<file path="config.mk">
export PLATFORM = asap7
export DESIGN_NAME = mem_port_arbiter
export DESIGN_NICKNAME = d
export VERILOG_FILES = /design/src/rtl/mem_port_arbiter.sv
export SDC_FILE = /design/constraint.sdc
export NUM_CORES = 1
export LEC_CHECK = 0
export BUFFER_PORTS_ARGS = -buffer_cell BUFx2_ASAP7_75t_R
export CAP_MARGIN = 15
export CORE_ASPECT_RATIO = 1.1
export CORE_MARGIN = 1
export CORE_UTILIZATION = 49
export CORNER = WC
export DETAILED_ROUTE_END_ITERATION = 10
export GPL_ROUTABILITY_DRIVEN = 0
export PLACE_DENSITY = 0.79
export SLEW_MARGIN = 10
export SYNTH_ARGS = -nofsm -noshare
export SYNTH_HDL_FRONTEND = slang
export SYNTH_SLANG_ARGS = --single-unit
</file>
<file path="constraint.sdc">
# times in ps, capacitances in fF
create_clock -name clk -period 520 [get_ports clk]
set_input_delay 26 -clock clk [delete_from_list [all_inputs] [get_ports clk]]
set_output_delay 26 -clock clk [all_outputs]
set_load 5 [all_outputs]
</file>
<file path="src/rtl/mem_port_arbiter.sv">
// Fetch/data arbiter for the shared single-port memory; data wins ties.
// Optional access timeout with bus_err is built when MEM_TIMEOUT_EN is defined.
module mem_port_arbiter #(
    parameter int ADDR_W  = 32,
    parameter int DATA_W  = 32,
    parameter int TIMEOUT = 15
) (
    input  logic              clk,
    input  logic              rst_n,
    input  logic              if_req,
    input  logic [ADDR_W-1:0] if_addr,
    output logic [DATA_W-1:0] if_rdata,
    output logic              if_ready,
    input  logic              dm_req,
    input  logic              dm_we,
    input  logic [ADDR_W-1:0] dm_addr,
    input  logic [DATA_W-1:0] dm_wdata,
    output logic [DATA_W-1:0] dm_rdata,
    output logic              dm_ready,
    output logic              mem_req,
    output logic              mem_we,
    output logic [ADDR_W-1:0] mem_addr,
    output logic [DATA_W-1:0] mem_wdata,
    input  logic [DATA_W-1:0] mem_rdata,
    input  logic              mem_ack,
    output logic              bus_err,
    output logic              stale
);

    typedef enum logic [1:0] {IDLE, DATA, FETCH} state_t;

    state_t            state_q, state_d;
    logic              mem_req_d, mem_we_d;
    logic [ADDR_W-1:0] mem_addr_d;
    logic [DATA_W-1:0] mem_wdata_d;
    logic [DATA_W-1:0] if_rdata_d, dm_rdata_d;
    logic              if_ready_d, dm_ready_d;

    if (TIMEOUT < 1) begin : g_bad_timeout
        $error("TIMEOUT must be at least 1");
    end

`ifdef MEM_TIMEOUT_EN
    localparam int CNT_W = $clog2(TIMEOUT + 1);
    localparam logic [CNT_W-1:0] CNT_LAST = CNT_W'(TIMEOUT - 1);
    localparam logic [CNT_W-1:0] CNT_MAX  = CNT_W'(TIMEOUT);

    logic [CNT_W-1:0] cnt_q, cnt_d;
    logic             bus_err_q, bus_err_d;
`endif

    always_comb begin
        state_d     = state_q;
        mem_req_d   = mem_req;
        mem_we_d    = mem_we;
        mem_addr_d  = mem_addr;
        mem_wdata_d = mem_wdata;
        if_rdata_d  = if_rdata;
        dm_rdata_d  = dm_rdata;
        if_ready_d  = 1'b0;
        dm_ready_d  = 1'b0;
`ifdef MEM_TIMEOUT_EN
        cnt_d       = cnt_q;
        bus_err_d   = 1'b0;
`endif
        unique case (state_q)
            IDLE: begin
                // Hold off during a ready pulse: the winner still shows req.
                if (!if_ready && !dm_ready) begin
                    if (dm_req) begin
                        state_d     = DATA;
                        mem_req_d   = 1'b1;
                        mem_we_d    = dm_we;
                        mem_addr_d  = dm_addr;
                        mem_wdata_d = dm_wdata;
                    end else if (if_req) begin
                        state_d    = FETCH;
                        mem_req_d  = 1'b1;
                        mem_we_d   = 1'b0;
                        mem_addr_d = if_addr;
                    end
`ifdef MEM_TIMEOUT_EN
                    cnt_d = '0;
`endif
                end
            end
            DATA, FETCH: begin
                if (mem_ack) begin
                    state_d   = IDLE;
                    mem_req_d = 1'b0;
                    if (state_q == DATA) begin
                        dm_rdata_d = mem_rdata;
                        dm_ready_d = 1'b1;
                    end else begin
                        if_rdata_d = mem_rdata;
                        if_ready_d = 1'b1;
                    end
                end
`ifdef MEM_TIMEOUT_EN
                else if (cnt_q >= CNT_LAST) begin
                    state_d   = IDLE;
                    mem_req_d = 1'b0;
                    bus_err_d = 1'b1;
                    cnt_d     = CNT_MAX;
                    if (state_q == DATA) begin
                        dm_rdata_d = '0;
                        dm_ready_d = 1'b1;
                    end else begin
                        if_rdata_d = '0;
                        if_ready_d = 1'b1;
                    end
                end else begin
                    cnt_d = cnt_q + 1'b1;
                end
`endif
            end
            default: begin
                state_d   = IDLE;
                mem_req_d = 1'b0;
            end
        endcase
    end

    always_ff @(posedge clk or negedge rst_n) begin
        if (!rst_n) begin
            state_q   <= IDLE;
            mem_req   <= 1'b0;
            mem_we    <= 1'b0;
            mem_addr  <= '0;
            mem_wdata <= '0;
            if_rdata  <= '0;
            dm_rdata  <= '0;
            if_ready  <= 1'b0;
            dm_ready  <= 1'b0;
        end else begin
            state_q   <= state_d;
            mem_req   <= mem_req_d;
            mem_we    <= mem_we_d;
            mem_addr  <= mem_addr_d;
            mem_wdata <= mem_wdata_d;
            if_rdata  <= if_rdata_d;
            dm_rdata  <= dm_rdata_d;
            if_ready  <= if_ready_d;
            dm_ready  <= dm_ready_d;
        end
    end

`ifdef MEM_TIMEOUT_EN
    always_ff @(posedge clk or negedge rst_n) begin
        if (!rst_n) begin
            cnt_q     <= '0;
            bus_err_q <= 1'b0;
        end else begin
            cnt_q     <= cnt_d;
            bus_err_q <= bus_err_d;
        end
    end

    assign bus_err = bus_err_q;
`else
    assign bus_err = 1'b0;
`endif

    assign stale = (dm_req & ~dm_ready) | (if_req & ~if_ready);

endmodule
</file>
==> impl_metrics.json, run 1 <==
{
  "outcome": "finished, final reports clean",
  "finalSetupTns_ps": 0,
  "numClockSinks": 134,
  "mappedNetlistArea_um2": 93.1,
  "insertion_delay_ps": 121,
  "flow.area_growth_from_synthesis_pct": 53.8,
  "cts_htree_levels": 4,
  "netlist.top_cell.by_area": "DFFASRHQNx1_ASAP7_75t_R",
  "coreArea_um2": 187,
  "grt_util_all_layers": 0.131,
  "number_of_cells_traversed_by_the_worst_register_to_register_path": 4,
  "critPathArrivalTime_ps": 528,
  "cts-hold-fix-buffers": 233,
  "io_pins": 268,
  "finalNetCount": 1448,
  "maximum_ir_drop_on_the_vdd_rail_mv": 3.53,
  "totalWireLength_um": 2770,
  "worstHoldPathType": "input port to register",
  "ys_types": 24,
  "critical_path_capture_point_type": "register",
  "rrSetupSlack_ps": 86,
  "post_route_cells_drive_above_1_share": 0.495,
  "ys_seq_elements": 134,
  "synth_instances": 662,
  "slew_viol_final": 0,
  "timing.final.ws_setup_ps": 85.7,
  "setup_violation_total_in_the_final_timing_report": 0,
  "ys_top_cells_by_area": "DFFASRHQNx1_ASAP7_75t_R (55%), AO21x1_ASAP7_75t_R (15%), AND4x1_ASAP7_75t_R (7.1%)",
  "report.final.hold_viol_count": 0,
  "layout_min_cycle_time_ps": 434,
  "cts_max_path_buffers": 2,
  "power_report.internal_total_mw": 0.885,
  "vias_in_the_first_global_route": 8587,
  "yosysWarningCount": 1,
  "start_util": 0.498,
  "first_pass_grt_wire_length_um": 4180,
  "antenna_left": 0,
  "drc": 0,
  "period_utilization": 0.835,
  "switching_power_mw": 0.622,
  "worst_slew_margin_rel": 0.254,
  "cpMostUsedCell": "BUFx2_ASAP7_75t_R",
  "power_mw": 1.51,
  "clk_pin_slew_worst_paths_ps": 21,
  "hold-path-endpoint": "dm_rdata[19]$_DFFE_PN0P_",
  "rsz0062_at_grt": "false",
  "worstPathCellList": "AND4x1, BUFx2, AO32x1, BUFx2",
  "worst_r2r_endpoint": "state_q[0]$_DFFE_PN0P_",
  "post-place-ws_ps": 101,
  "tritoncts": "done",
  "critical_path_required_ps": 613,
  "die_span_in_y_um": 16.5,
  "yosysSeqAreaShare": 0.546,
  "fin_worst_skew_ps": 7.69,
  "critical_path.max_stage_delay_ps": 124,
  "via_per_inst": 6.32,
  "diodes": 0,
  "holdCritStartpoint": "mem_rdata[19]",
  "pin_slew_with_the_least_headroom_to_its_limit_ps": 239,
  "io_buffers": 266,
  "final_util": 0.766,
  "pwr_density_cell_mw_per_mm2": 10500,
  "worstPathMaxFanout": 35,
  "dpl.hpwl_um": 1670,
  "critical_path_class": "register to register",
  "via_count": 9056,
  "power_switching_share": 0.412,
  "synth.avg_cell_area_um2": 0.141,
  "rows": 53,
  "detailedRoute.firstPassIterationCount": 4,
  "grt_max_degree": 79,
  "max_clock_freq_mhz": 2300,
  "worst_r2r_startpoint": "state_q[0]$_DFFE_PN0P_",
  "count_of_maximum_capacitance_violations": 0,
  "postCtsSetupRepairBufs": 0,
  "p_seq_frac": 0.304,
  "post-synth-top-area-fraction": 0.546,
  "avgRoutedWirePerCell_um": 1.93,
  "fp.dieW_um": 15.1,
  "power.leakage_nw": 1410,
  "cts_root_buf": "BUFx4_ASAP7_75t_R",
  "logic_pwr_share": 0.537,
  "fin_hold_ws_ps": 4.83,
  "start_kind": "register",
  "grt_residual_overflow": 0,
  "die_area_um2": 249,
  "worst_path_max_delay_cell": "DFFASRHQNx1_ASAP7_75t_R",
  "detailedRoute.firstIterationViolations": 250,
  "tritoncts.num_buffers": 17,
  "clock_power_share": 0.159,
  "worst_hold_path.num_cells": 5
}
power by group through the flow:
stage / Clock, mW / Sequential (mW) / Combinational [mW]
floorplan: 0 / 0.452 / 0.575
global placement: 0 / 0.457 / 0.731
CTS: 0.242 / 0.456 / 0.796
finish: 0.240 / 0.458 / 0.810
detailed placement: 0 / 0.460 / 0.735
global route: 0.249 / 0.463 / 0.838
cell usage in the layout, fill, tap and decap left out:
cell                     count
TIELOx1_ASAP7_75t_R          1
OA21x2_ASAP7_75t_R          32
BUFx8_ASAP7_75t_R            4
INVx2_ASAP7_75t_R            2
AND5x2_ASAP7_75t_R           1
BUFx2_ASAP7_75t_R          547
BUFx5_ASAP7_75t_R            2
AO32x1_ASAP7_75t_R           2
BUFx6f_ASAP7_75t_R           6
AO22x1_ASAP7_75t_R           1
DFFASRHQNx1_ASAP7_75t_R    134
BUFx3_ASAP7_75t_R            2
AND2x2_ASAP7_75t_R          32
AND4x1_ASAP7_75t_R          65
NAND2x2_ASAP7_75t_R          1
MAJx2_ASAP7_75t_R            1
BUFx10_ASAP7_75t_R          19
AO33x2_ASAP7_75t_R           1
BUFx4_ASAP7_75t_R            1
OR2x2_ASAP7_75t_R            1
TIEHIx1_ASAP7_75t_R        134
INVx3_ASAP7_75t_R            2
AO21x1_ASAP7_75t_R         158
INVx4_ASAP7_75t_R            3
INVx1_ASAP7_75t_R          138
OAI21x1_ASAP7_75t_R          1
OR3x1_ASAP7_75t_R            2
AOI21x1_ASAP7_75t_R          2
NOR2x1_ASAP7_75t_R          32
per-layer routing:
layer / GRT usage / vias up / wire [um]
M2: 0.261 / 4704 / 804
M6: 0 / 0 / 0
M1: - / 3311 / -
M4: 0.0442 / 184 / 341
M5: 0.0424 / 2 / 151
M3: 0.293 / 855 / 1470
M7: 0 / - / 0
cells by family after synthesis:
group / share of synthesized area
other: 0.000940
flip-flops: 0.546
buffers and inverters: 0.120
AO/OA/AOI/OAI: 0.193
AND/OR/NAND/NOR: 0.139
adder cells (fa/ha/maj): 0.00141
final cells by class:
class,instances,area [um^2]
flip-flops and latches,134,50.8
clock buffers,27,4.80
tie cells,135,5.90
fillers,801,43.8
multi-input cells,332,31.0
repair buffers,554,41.0
clock inverters,5,0.408
inverters,140,6.15
well taps,106,3.09
synthesized netlist by cell type:
cell type,instances
OA21x2_ASAP7_75t_R,32
AO33x2_ASAP7_75t_R,1
INVx1_ASAP7_75t_R,138
INVx2_ASAP7_75t_R,2
MAJx2_ASAP7_75t_R,1
TIELOx1_ASAP7_75t_R,1
OR3x1_ASAP7_75t_R,2
AO22x1_ASAP7_75t_R,1
AND5x2_ASAP7_75t_R,1
OR2x2_ASAP7_75t_R,1
BUFx12f_ASAP7_75t_R,4
AO32x1_ASAP7_75t_R,2
AOI21x1_ASAP7_75t_R,2
BUFx2_ASAP7_75t_R,38
NOR2x1_ASAP7_75t_R,32
AND2x2_ASAP7_75t_R,32
AO21x1_ASAP7_75t_R,158
TIEHIx1_ASAP7_75t_R,1
OAI21x1_ASAP7_75t_R,1
BUFx6f_ASAP7_75t_R,3
NAND2x2_ASAP7_75t_R,1
BUFx3_ASAP7_75t_R,9
AND4x1_ASAP7_75t_R,65
DFFASRHQNx1_ASAP7_75t_R,134
worst max-delay path by stage:
stage,startpoint,to,cells past startpoint
after floorplan,state_q[0]$_DFFE_PN0P_,mem_addr[10]$_DFFE_PN0P_,6
after global placement,state_q[0]$_DFFE_PN0P_,mem_addr[7]$_DFFE_PN0P_,4
after detailed placement,state_q[0]$_DFFE_PN0P_,mem_addr[8]$_DFFE_PN0P_,4
after CTS,state_q[0]$_DFFE_PN0P_,state_q[1]$_DFFE_PN0P_,4
after global routing,state_q[0]$_DFFE_PN0P_,state_q[0]$_DFFE_PN0P_,4
final,state_q[0]$_DFFE_PN0P_,state_q[0]$_DFFE_PN0P_,4
state kept, by name (all words and copies together) (netlist names):
signal,count
dm_rdata,32
dm_ready,1
if_rdata,32
if_ready,1
mem_addr,32
mem_req,1
mem_wdata,32
mem_we,1
state_q,2
critical path: cells and delay by family, from the launching register on:
| kind | cells | cell delay [ps] |
|---|---|---|
| DFF | 1 | 124 |
| AOI/OAI and AO/OA | 1 | 73 |
| buffers and inverters | 2 | 138 |
| and+or+nand+nor | 1 | 72 |
metrics by stage:
| stage | cells | cell area, um^2 |
|---|---|---|
| finish | 1433 | 143 |
| global route | 1433 | 143 |
| CTS | 1396 | 141 |
| detailed placement | 1131 | 118 |
| global placement | 1131 | 118 |
| floorplan | 795 | 98.9 |
Power figures use the tool's default switching activity.
==> run 2, diff against run 1 <==
CORE_UTILIZATION = 46   (was 49)
PLACE_DENSITY = 0.78   (was 0.79)
clock period = 360 ps   (was 520 ps; I/O delays follow)
==> run 2 against run 1 <==
Wire length grew 7.5%; combinational power increased by 44%; worst setup slack worse by 81 ps; flip-flop and latch count unchanged; non-clock buffer count grew 65; critical path type unchanged; largest cell class unchanged.
==> impl_metrics.json, run 2 (same netlist as run 1, synthesis figures left out) <==
{
  "outcome": "finished, final reports clean",
  "coreArea_um2": 197,
  "slew_viol_final": 0,
  "layout_min_cycle_time_ps": 355,
  "num-fill-cells": 815,
  "critPathArrivalTime_ps": 466,
  "clock_power_share": 0.158,
  "final_design_area_no_fill_um2": 149,
  "layout.area.seq_um2": 50.8,
  "final_cell_mix": "BUFx2_ASAP7_75t_R (596), AO21x1_ASAP7_75t_R (158), INVx1_ASAP7_75t_R (138), DFFASRHQNx1_ASAP7_75t_R (134), TIEHIx1_ASAP7_75t_R (134)",
  "die_span_in_y_um": 16.9,
  "leading_cell_type_in_the_layout_fill_and_taps_excluded": "BUFx2_ASAP7_75t_R",
  "critical_path_required_ps": 471,
  "finalSetupTns_ps": 0,
  "first_pass_grt_wire_length_um": 4150,
  "number_of_cells_traversed_by_the_worst_register_to_register_path": 5,
  "fp.dieW_um": 15.6,
  "critical_path_capture_point_type": "register",
  "io_pins": 268,
  "post_route_cells_drive_above_1_share": 0.520,
  "antenna_left": 0,
  "io_buffers": 266,
  "worst_slew_margin_rel": 0.563,
  "start_util": 0.473,
  "critical_path_class": "register to register",
  "grt_util_all_layers": 0.123,
  "worst_hold_path.num_cells": 5,
  "via_count": 9419,
  "grt_max_degree": 42,
  "fin_hold_ws_ps": 5.03,
  "period_utilization": 0.987,
  "finalNetCount": 1513,
  "worstHoldPathType": "input port to register",
  "worstPathMaxFanout": 15,
  "numClockSinks": 134,
  "insertion_delay_ps": 124,
  "rsz0062_at_grt": "true",
  "cts_htree_levels": 4,
  "report.final.hold_viol_count": 0,
  "rows": 54,
  "totalWireLength_um": 2970,
  "avgRoutedWirePerCell_um": 1.98,
  "power_mw": 2.17,
  "start_kind": "register",
  "drc": 0,
  "grt_residual_overflow": 0,
  "detailedRoute.firstIterationViolations": 192,
  "post-place-ws_ps": 12.4,
  "via_per_inst": 6.28,
  "die_area_um2": 263,
  "setup_violation_total_in_the_final_timing_report": 0,
  "pin_slew_with_the_least_headroom_to_its_limit_ps": 140,
  "diodes": 0,
  "p_seq_frac": 0.305,
  "cts_root_buf": "BUFx4_ASAP7_75t_R",
  "timing.final.ws_setup_ps": 4.86,
  "multiInputGateArea_um2": 31.0,
  "placement.cell_area_um2": 119,
  "tritoncts.num_buffers": 17,
  "count_of_maximum_capacitance_violations": 0,
  "clk_pin_slew_worst_paths_ps": 23,
  "logic_pwr_share": 0.537,
  "fin_worst_skew_ps": 9.87,
  "switching_power_mw": 0.918,
  "dpl.hpwl_um": 1740,
  "flow.area_growth_from_synthesis_pct": 59.9,
  "cts_max_path_buffers": 2,
  "power_report.internal_total_mw": 1.25,
  "max_clock_freq_mhz": 2820,
  "power.leakage_nw": 1490,
  "pwr_density_cell_mw_per_mm2": 14600,
  "detailedRoute.firstPassIterationCount": 4,
  "vias_in_the_first_global_route": 8385,
  "maximum_ir_drop_on_the_vdd_rail_mv": 5.24,
  "tritoncts": "done",
  "power_switching_share": 0.423
}
[run 2: changes by cell type in the layout (fill, tap and decap cells not counted), sizes merged]
| cell | before | now |
|---|---|---|
| INV | 145 | 149 |
| CKINVDC | 0 | 2 |
| BUF | 581 | 640 |
[run 2: stage by stage]
stage,util,std cells
2_1_floorplan,-,795
3_3_place_gp,0.607,1146
3_5_place_dp,0.607,1146
4_1_cts,0.724,1417
5_1_grt,0.756,1500
6_report,0.756,1500
[run 2: final timing paths]
kind | slack [ps] | from | end
min in group asynchronous | 18 | rst_n | mem_addr[6]$_DFFE_PN0P_
max in group asynchronous | 272 | rst_n | mem_wdata[7]$_DFFE_PN0P_
worst min-delay path | 5 | dm_wdata[31] | mem_wdata[31]$_DFFE_PN0P_
worst max register to register | 5 | state_q[0]$_DFFE_PN0P_ | mem_wdata[21]$_DFFE_PN0P_
worst min register to register | 82 | mem_req$_DFFE_PN0P_ | mem_req$_DFFE_PN0P_
worst max-delay path | 5 | state_q[0]$_DFFE_PN0P_ | mem_wdata[21]$_DFFE_PN0P_
[run 2: power by group through the flow]
stage | registers [mW] | clock network (mW) | logic [mW]
after floorplan | 0.653 | 0 | 0.831
after global routing | 0.668 | 0.357 | 1.20
final | 0.661 | 0.343 | 1.17
after detailed placement | 0.663 | 0 | 1.08
after global placement | 0.661 | 0 | 1.07
after CTS | 0.656 | 0.344 | 1.12
[run 2: worst max-delay path, cell delays in order (launching register included)]
cell and delay, ps:
DFFASRHQNx1_ASAP7_75t_R 93, BUFx6f_ASAP7_75t_R 42, AND5x2_ASAP7_75t_R 76, BUFx2_ASAP7_75t_R 61, NOR2x1_ASAP7_75t_R 30, AO21x1_ASAP7_75t_R 38
[run 2: what timing repair did]
action                     in CTS  in global routing
hold endpoints to repair      225                 54
setup endpoints to repair       1                 37
setup buffers                   2                  1
hold buffers                  237                 81
pin swaps                       0                  1
cloned                          0                  1
[run 2: area by class of cell]
cell class / count / share of cell area
Clock buffer: 21 / 0.0270
Clock inverter: 11 / 0.0101
Inverter: 140 / 0.0413
Multi-Input combinational cell: 332 / 0.209
Sequential cell: 134 / 0.341
Tap cell: 108 / 0.0212
Tie cell: 135 / 0.0397
Timing Repair Buffer: 619 / 0.311
[run 2: layer usage]
metal	global-route usage	vias up	wire, um
M1	-	3441	-
M2	0.253	4895	871
M3	0.263	880	1570
M4	0.0338	203	337
M5	0.0544	0	194
M6	0	0	0
M7	0	-	0
==> run 3, diff against run 2 <==
CORE_UTILIZATION = 49   (was 46)
PLACE_DENSITY = 0.79   (was 0.78)
clock period = 450 ps   (was 360 ps; I/O delays follow)
==> run 3 against run 2 <==
Worst setup slack gained 39 ps; flip-flop and latch count unchanged; cell count fell by 3.7%; critical path depth decreased by 1; core utilization up 1.4 points; power decreased by 20%; wire length down 6.0%; combinational power down 20%; register-to-register slack better by 39 ps; fmax decreased by 13%; critical path type unchanged; critical endpoint is now if_rdata[28]$_DFFE_PN0P_; largest power group unchanged.
==> impl_metrics.json, run 3 (same netlist as run 1, synthesis figures left out) <==
{
  "first_pass_grt_wire_length_um": 4070,
  "tritoncts": "done",
  "power.leakage_nw": 1410,
  "placement.cell_area_um2": 118,
  "power_report.internal_total_mw": 1.00,
  "via_count": 9090,
  "coreArea_um2": 187,
  "finalNetCount": 1460,
  "drc": 0,
  "logic_pwr_share": 0.541,
  "detailedRoute.firstPassIterationCount": 4,
  "fin_worst_skew_ps": 7.43,
  "cts-hold-fix-buffers": 234,
  "pin_slew_with_the_least_headroom_to_its_limit_ps": 230,
  "layout_min_cycle_time_ps": 406,
  "start_util": 0.498,
  "rows": 53,
  "numClockSinks": 134,
  "totalWireLength_um": 2800,
  "rsz0062_at_grt": "false",
  "report.final.hold_viol_count": 0,
  "grt_max_degree": 66,
  "route.m4.wl_um": 372,
  "worstHoldPathType": "input port to register",
  "io_buffers": 266,
  "tritoncts.num_buffers": 17,
  "grt_residual_overflow": 0,
  "fin_hold_ws_ps": 5.47,
  "slew_viol_final": 0,
  "antenna_left": 0,
  "postCtsSetupRepairBufs": 0,
  "detailedRoute.firstIterationViolations": 227,
  "critPathArrivalTime_ps": 494,
  "route.layer.m2.wl_um": 804,
  "worstPathMaxFanout": 23,
  "pwr_density_cell_mw_per_mm2": 12000,
  "flow.area_growth_from_synthesis_pct": 54.7,
  "cts_max_path_buffers": 2,
  "power_switching_share": 0.422,
  "post_route_cells_drive_above_1_share": 0.500,
  "via_per_inst": 6.29,
  "critical_path_required_ps": 538,
  "clock_power_share": 0.155,
  "max_clock_freq_mhz": 2460,
  "layout.area.seq_um2": 50.8,
  "critical_path_class": "register to register",
  "grt_util_all_layers": 0.128,
  "count_of_maximum_capacitance_violations": 0,
  "start_kind": "register",
  "worst_slew_margin_rel": 0.280,
  "final_design_area_no_fill_um2": 144,
  "power_mw": 1.73,
  "maximum_ir_drop_on_the_vdd_rail_mv": 4.63,
  "leading_cell_type_in_the_layout_fill_and_taps_excluded": "BUFx2_ASAP7_75t_R",
  "period_utilization": 0.902,
  "cts_htree_levels": 4,
  "die_span_in_y_um": 16.5,
  "finalSetupTns_ps": 0,
  "io_pins": 268,
  "die_area_um2": 249,
  "dr_wl_m3_um": 1450,
  "post-place-cells": 1134,
  "final_cell_mix": "BUFx2_ASAP7_75t_R (558), AO21x1_ASAP7_75t_R (158), INVx1_ASAP7_75t_R (138), DFFASRHQNx1_ASAP7_75t_R (134), TIEHIx1_ASAP7_75t_R (134)",
  "switching_power_mw": 0.732,
  "diodes": 0,
  "insertion_delay_ps": 122,
  "vias_in_the_first_global_route": 8422,
  "dpl.hpwl_um": 1680,
  "critical_path_capture_point_type": "register",
  "multiInputGateArea_um2": 31.0,
  "clk_pin_slew_worst_paths_ps": 24,
  "avgRoutedWirePerCell_um": 1.93,
  "finish.cell_count_without_fillers": 1445,
  "p_seq_frac": 0.304,
  "num-fill-cells": 775,
  "outcome": "finished, final reports clean",
  "fp.dieW_um": 15.1,
  "cts_root_buf": "BUFx4_ASAP7_75t_R",
  "setup_violation_total_in_the_final_timing_report": 0
}
-- run 3: path summary, 6_finish.rpt --
kind	end	startpoint	slack (ps)	cells after the start
worst max-delay path	if_rdata[28]$_DFFE_PN0P_	state_q[1]$_DFFE_PN0P_	44	4
worst min-delay path	dm_rdata[20]$_DFFE_PN0P_	mem_rdata[20]	5	5
worst max register to register	if_rdata[28]$_DFFE_PN0P_	state_q[1]$_DFFE_PN0P_	44	4
worst min register to register	mem_req$_DFFE_PN0P_	mem_req$_DFFE_PN0P_	82	1
max in group asynchronous	mem_wdata[28]$_DFFE_PN0P_	rst_n	384	5
min in group asynchronous	mem_addr[7]$_DFFE_PN0P_	rst_n	9	5
-- run 3: stage by stage --
step,utilization,setup slack (ps)
final,0.770,43.9
after detailed placement,0.632,56.4
after floorplan,-,123
after global placement,0.632,62.3
after global routing,0.770,33.5
after CTS,0.752,50.6
-- run 3: layer usage --
layer	global-route usage	part of all wire	up-vias
M1	-	-	3335
M2	0.260	0.29	4708
M3	0.278	0.52	858
M4	0.0417	0.13	189
M5	0.0471	0.059	0
M6	0	0	0
M7	0	0	-
-- run 3: layout make-up --
cell class / instances / area share
Timing Repair Buffer: 566 / 0.289
Inverter: 140 / 0.0427
Clock buffer: 20 / 0.0267
Tap cell: 106 / 0.0215
Clock inverter: 12 / 0.0106
Tie cell: 135 / 0.0410
Multi-Input combinational cell: 332 / 0.215
Sequential cell: 134 / 0.353
-- run 3: power groups by stage --
stage	combinational [mW]	sequential (mW)	clock (mW)
4_1_cts	0.919	0.525	0.270
2_1_floorplan	0.665	0.522	0
5_1_grt	0.970	0.534	0.279
3_5_place_dp	0.849	0.531	0
6_report	0.938	0.528	0.269
3_3_place_gp	0.845	0.528	0
-- run 3: worst max-delay path, cell delays in order (launching register included) --
cell	delay, ps
DFFASRHQNx1_ASAP7_75t_R	112
BUFx2_ASAP7_75t_R	95
OR3x1_ASAP7_75t_R	47
BUFx2_ASAP7_75t_R	68
AO21x1_ASAP7_75t_R	45
